==> src/rtl/wb_stage_mc.sv <==
// wb_stage_mc: registered write-back stage with multi-cycle load wait, timeout and flush
module wb_stage_mc #(
  parameter int XLEN = 32,
  parameter int REG_AW = 5,
  parameter int LD_TIMEOUT = 15
) (
  input  logic              i_clk,
  input  logic              i_reset,
  input  logic              i_valid,
  output logic              o_ready,
  input  logic              i_flush,
  input  logic [REG_AW-1:0] i_rd_addr,
  input  logic              i_rd_wren,
  input  logic [1:0]        i_wb_sel,
  input  logic [2:0]        i_ld_rewrite,
  input  logic [XLEN-1:0]   i_pc_four,
  input  logic [XLEN-1:0]   i_alu_data,
  input  logic              i_ld_valid,
  input  logic [XLEN-1:0]   i_ld_data,
  output logic              o_wb_valid,
  output logic [REG_AW-1:0] o_rd_addr,
  output logic              o_rd_wren,
  output logic [XLEN-1:0]   o_wb_data,
  output logic              o_ld_err
);
  localparam int OW = $clog2(XLEN / 8);
  localparam logic [7:0] T_LAST = 8'(LD_TIMEOUT - 1);
  typedef enum logic {IDLE, WAIT_LD} state_t;
  state_t            state;
  logic [7:0]        cnt;
  logic [REG_AW-1:0] l_rd_addr;
  logic              l_rd_wren;
  logic [2:0]        l_rw;
  logic [OW-1:0]     l_off;
  logic              accept;
  logic              ld_wait;
  logic [XLEN-1:0]   ld_ext;
  logic [XLEN-1:0]   sel_data;
  function automatic logic [XLEN-1:0] extract(input logic [XLEN-1:0] d, input logic [2:0] rw,
                                              input logic [OW-1:0] off);
    logic [XLEN-1:0] sb, sh, sw;
    logic [7:0]      b;
    logic [15:0]     h;
    logic [31:0]     w;
    sb = d >> (8 * int'(off));
    sh = d >> (16 * (int'(off) >> 1));
    sw = d >> (32 * (int'(off) >> 2));
    b = sb[7:0];
    h = sh[15:0];
    w = sw[31:0];
    return rw == 3'd0 ? XLEN'($signed(b)) :
           rw == 3'd1 ? XLEN'($signed(h)) :
           rw == 3'd2 ? XLEN'($signed(w)) :
           rw == 3'd3 ? XLEN'(b) :
           rw == 3'd4 ? XLEN'(h) :
           rw == 3'd5 ? XLEN'(w) :
           rw == 3'd6 ? (XLEN == 64 ? d : XLEN'($signed(w))) : d;
  endfunction
  assign o_ready  = state == IDLE;
  assign accept   = i_valid && o_ready && !i_flush;
  assign ld_wait  = i_wb_sel == 2'd2 && !i_ld_valid;
  // In IDLE the extractor serves a load completing in its accept cycle
  assign ld_ext   = state == IDLE ? extract(i_ld_data, i_ld_rewrite, i_alu_data[OW-1:0])
                                  : extract(i_ld_data, l_rw, l_off);
  assign sel_data = i_wb_sel == 2'd0 ? i_pc_four :
                    i_wb_sel == 2'd1 ? i_alu_data :
                    i_wb_sel == 2'd2 ? ld_ext : '0;
  always_ff @(posedge i_clk) begin
    if (i_reset) begin
      state      <= IDLE;
      cnt        <= '0;
      o_wb_valid <= 1'b0;
      o_rd_wren  <= 1'b0;
      o_ld_err   <= 1'b0;
      o_rd_addr  <= '0;
      o_wb_data  <= '0;
    end else begin
      o_wb_valid <= 1'b0;
      o_rd_wren  <= 1'b0;
      o_ld_err   <= 1'b0;
      o_rd_addr  <= '0;
      if (state == IDLE) begin
        if (accept && !ld_wait) begin
          o_wb_valid <= 1'b1;
          o_rd_addr  <= i_rd_addr;
          o_rd_wren  <= i_rd_wren && i_rd_addr != '0;
          o_wb_data  <= sel_data;
        end else if (accept) begin
          state     <= WAIT_LD;
          cnt       <= '0;
          l_rd_addr <= i_rd_addr;
          l_rd_wren <= i_rd_wren && i_rd_addr != '0;
          l_rw      <= i_ld_rewrite;
          l_off     <= i_alu_data[OW-1:0];
        end
      end else if (i_flush) begin
        state <= IDLE;
      end else if (i_ld_valid) begin
        state      <= IDLE;
        o_wb_valid <= 1'b1;
        o_rd_addr  <= l_rd_addr;
        o_rd_wren  <= l_rd_wren;
        o_wb_data  <= ld_ext;
      end else if (cnt == T_LAST) begin
        state    <= IDLE;
        o_ld_err <= 1'b1;
      end else begin
        cnt <= cnt + 8'd1;
      end
    end
  end
endmodule

==> config.mk <==
export PLATFORM = ihp-sg13g2
export DESIGN_NAME = wb_stage_mc
export DESIGN_NICKNAME = d
export VERILOG_FILES = /design/src/rtl/wb_stage_mc.sv
export SDC_FILE = /design/constraint.sdc
export NUM_CORES = 1
export LEC_CHECK = 0
export ABC_AREA = 1
export ABC_CLOCK_PERIOD_IN_PS = 1000
export BUFFER_PORTS_ARGS = -buffer_cell sg13g2_buf_4
export CORE_MARGIN = 20
export CORE_UTILIZATION = 44
export CTS_CLUSTER_DIAMETER = 50
export DETAILED_ROUTE_END_ITERATION = 8
export PLACE_DENSITY = 0.82
export SLEW_MARGIN = 20
export SYNTH_ARGS = -nofsm -noshare
export SYNTH_HDL_FRONTEND = slang
export SYNTH_SLANG_ARGS = --single-unit
==> constraint.sdc <==
create_clock -name i_clk -period 1 [get_ports i_clk]
set_input_delay 0.1 -clock i_clk [delete_from_list [all_inputs] [get_ports i_clk]]
set_output_delay 0.1 -clock i_clk [all_outputs]
set_load 0.005 [all_outputs]
==> metrics.md <==
| Metric | Value |
|---|---|
| Run status | `finished with violations` |
| Failing checks | `max-fanout violations, negative setup slack` |
| Peak supply drop | `13.4 mV` |
| WP data required | `1170 ps` |
| Clock power share | `0.376` |
| Vias per cell | `5.94` |
| Area leader, netlist | `dfrbpq_1` |
| Crit start category | `flip-flop` |
| GP Congestion | `0.615` |
| CP Data Arrival Time | `1450 ps` |
| Metal4 GRT Util | `0.00533` |
| Tcrit/Tclk final | `1.27` |
| Worst setup margin | `-272 ps` |
| # nets final | `1227` |
| Initial Utilization | `0.457` |
| CTS Buf Count | `17` |
| Total Routing Usage GR | `0.118` |
| CTS root buffer | `buf_8` |
| Leakage | `438 nW` |
| DRT iter0 DRCs | `560` |
| Routed Antenna Nets | `0` |
| Max-Cap Viols | `0` |
| Worst slew margin | `0.904` |
| Gate count of the mapped netlist | `722` |
| Die W | `181 µm` |
| CTS tree | `done` |
| Fin. Hold Viols | `0` |
| Count of distinct cell types in the synthesized netlist | `31` |
| Largest net degree at the start of global routing | `17` |
| Longest Clk Path Bufs | `2` |
| Synth Cell Area | `roughly 8700 µm²` |
| Crit path top cell by count | `o21ai_1` |
| Pins Over Slew Limit | `0` |
| Metal2 Use GR | `0.308` |
| RSZ-0062 raised after global routing | `true` |
| Share of the synthesized area in the top cell type | `0.336` |
| Pre-CTS worst setup slack | `-313 ps` |
| Sequential share of the synthesized area | `0.336` |
| Combinational group share of total power | `0.247` |
| Hold Crit Class | `in2reg` |
| Post-Layout Cell Count | `1128` |
| Crit path time final | `1270 ps` |
| DRC Markers | `0` |
| Worst slew pin tran | `240 ps` |
| Syn Area/Cell | `12.1 µm²` |
| Core Region | `19100 µm²` |
| First-pass GRT wire length | `about 44000 µm` |
| Vias | `roughly 6700` |
| Share of cells above drive strength 1 | `0.293` |
| Max-fanout violation count | `1` |
| Busiest grt layer | `Metal2` |
| Worst path cell trace | `inv_8, o21ai_1, nand2_1, o21ai_1, o21ai_1, buf_2, buf_2, o21ai_1, nand2b_1, a21oi_1` |
| I/O Buffers | `152` |
| P&R area growth vs syn | `62.9%` |
| Crit Path Max Fanout | `6` |
| Flops & latches, synth | `60` |
| Die height | `181 µm` |
| Synth area leaders | `dfrbpq_1, a21oi_1, nand2_1` |
| Fmax | `~800 MHz` |
| Final setup vio count | `42` |
| Critical path type | `reg2reg` |
| Clk slew on worst S/H paths | `30 ps` |
| Clock sinks | `60` |
| WL final | `29900 µm` |
| CP endpoint kind | `flip-flop` |
| IO Pins | `153` |
| # diodes | `0` |
| Initial antenna violation count | `0` |
| DRT Pass-1 Iters | `4` |
| Sw Pwr | `2.35 mW` |
| Via count of the first global-routing pass | `6274` |
| Clock Latency Late Sink | `290 ps` |
| Cell area power density | `664 nW/µm²` |
| Sw frac | `0.249` |
| Slowest CP cell | `dfrbpq_2` |
| Seq pwr share | `0.377` |
| Warnings from Yosys | `1` |
| Global route overflow | `0` |
| Per-cell routed wire length | `around 27 µm` |
| DP HPWL | `between 20000 and 25000 µm` |
| H-tree depth | `4` |
| Row count | `36` |
| Worst Skew | `8.03 ps` |
| P_int | `slightly above 7 mW` |
| Worst R2R Setup Slack | `-270 ps` |
| Placed Instances | `1060` |
| Metal3 Use GR | `0.175` |
| Filler Cell Count | `between 800 and 900` |
| TAP cells | `0` |
| Die footprint | `32700 µm²` |
| Critical Path Max Stage Delay | `230 ps` |
[stage by stage]
step / setup TNS (ps) / cell area (µm²) / power, mW / util / hold WS [ps]
after floorplan: -2480 / 9230 / 4.60 / - / 160
after global placement: -7940 / 12600 / 5.53 / 0.659 / 239
after detailed placement: -10010 / 12600 / 5.57 / 0.659 / 243
after CTS: -6580 / 14000 / 9.30 / 0.732 / 0.319
after global routing: -12810 / 14200 / 9.79 / 0.744 / 4.67
final: -8400 / 14200 / 9.45 / 0.744 / 20.1
[cells in the final DEF, fill, tap and decap left out, types with 31 or more instances in the layout]
cell | synthesis | final
a21oi_1 | 100 | 83
nor2_1 | 49 | 34
nand3_1 | 79 | 79
o21ai_1 | 87 | 87
buf_1 | 28 | 153
a22oi_1 | 36 | 36
inv_1 | 45 | 38
dfrbpq_1 | 60 | 53
tiehi | 1 | 60
buf_4 | 7 | 163
nand2b_1 | 32 | 31
nand2_1 | 119 | 110
buf_2 | 16 | 35
[worst max-delay path, delay by kind of cell (launching register included)]
family          cells  cell delay [ps]
compound gates      5              470
buf+inv             3              250
flops               1              230
simple gates        2              190
[worst paths after layout]
check	endpoint	cells after the start	start
max	o_wb_data[9]	10	l_off[1]
min	l_rd_addr[1]	3	i_rd_addr[1]
max reg2reg	o_wb_data[9]	10	l_off[1]
min reg2reg	l_rd_addr[1]	2	l_rd_addr[1]
[cells by family after synthesis]
kind of cell	after synthesis	synth area share
AND/OR/NAND/NOR	315	0.299
AO/OA/AOI/OAI	235	0.258
buffers and inverters	105	0.0932
flip-flops	60	0.336
multiplexers	5	0.0104
XOR/XNOR	1	0.00166
other	1	0.000831
[Yosys cell counts, drive strengths merged]
library cell    n
and2            3
nor2           51
nand3b          2
dfrbpq         60
a22oi          36
nor3           19
inv            52
a21o            4
nand2         124
buf            53
nor2b           1
tiehi           1
nand2b         32
mux2            5
a21oi         101
nand3          79
o21ai          87
a221oi          7
xnor2           1
nor4            2
nand4           2
[layout make-up]
class,count,area [µm²],area share
tie cells,60,435,0.0306
flip-flops and latches,60,2950,0.207
repair buffers,368,4380,0.308
clock inverters,4,21.8,0.00153
multi-input cells,556,5250,0.369
clock buffers,28,829,0.0582
inverters,52,363,0.0255
[what timing repair did]
item                       4_1_cts  5_1_grt
gates cloned                     0        0
gates resized for setup         64       37
setup buffers                   27       15
setup endpoints to repair       49       60
hold endpoints to repair         9        0
hold buffers                     5        0
pin swaps                       24       26
[metal layers]
metal   vias to the layer above  share of wire  wire [µm]
Metal5                        -        0.00077         23
Metal4                        5          0.086       2580
Metal3                      409           0.42      12500
Metal2                     3002           0.50      14800
Metal1                     3281              -          -
[flip-flops by register name, summed over array words and instances, names as in the netlist]
name / flops
l_rd_addr: 5
state: 1
o_wb_valid: 1
l_rw: 3
o_ld_err: 1
o_rd_addr: 5
l_off: 2
o_wb_data: 32
cnt: 8
l_rd_wren: 1
o_rd_wren: 1
[power groups by stage]
stage	Sequential, mW	Combinational (mW)	Clock, mW
2_1_floorplan	3.56	1.03	0
3_3_place_gp	3.58	1.96	0
3_5_place_dp	3.58	1.99	0
4_1_cts	3.56	2.17	3.57
5_1_grt	3.58	2.51	3.71
6_report	3.56	2.34	3.55
Note: power is estimated with default switching activity, not from simulation.
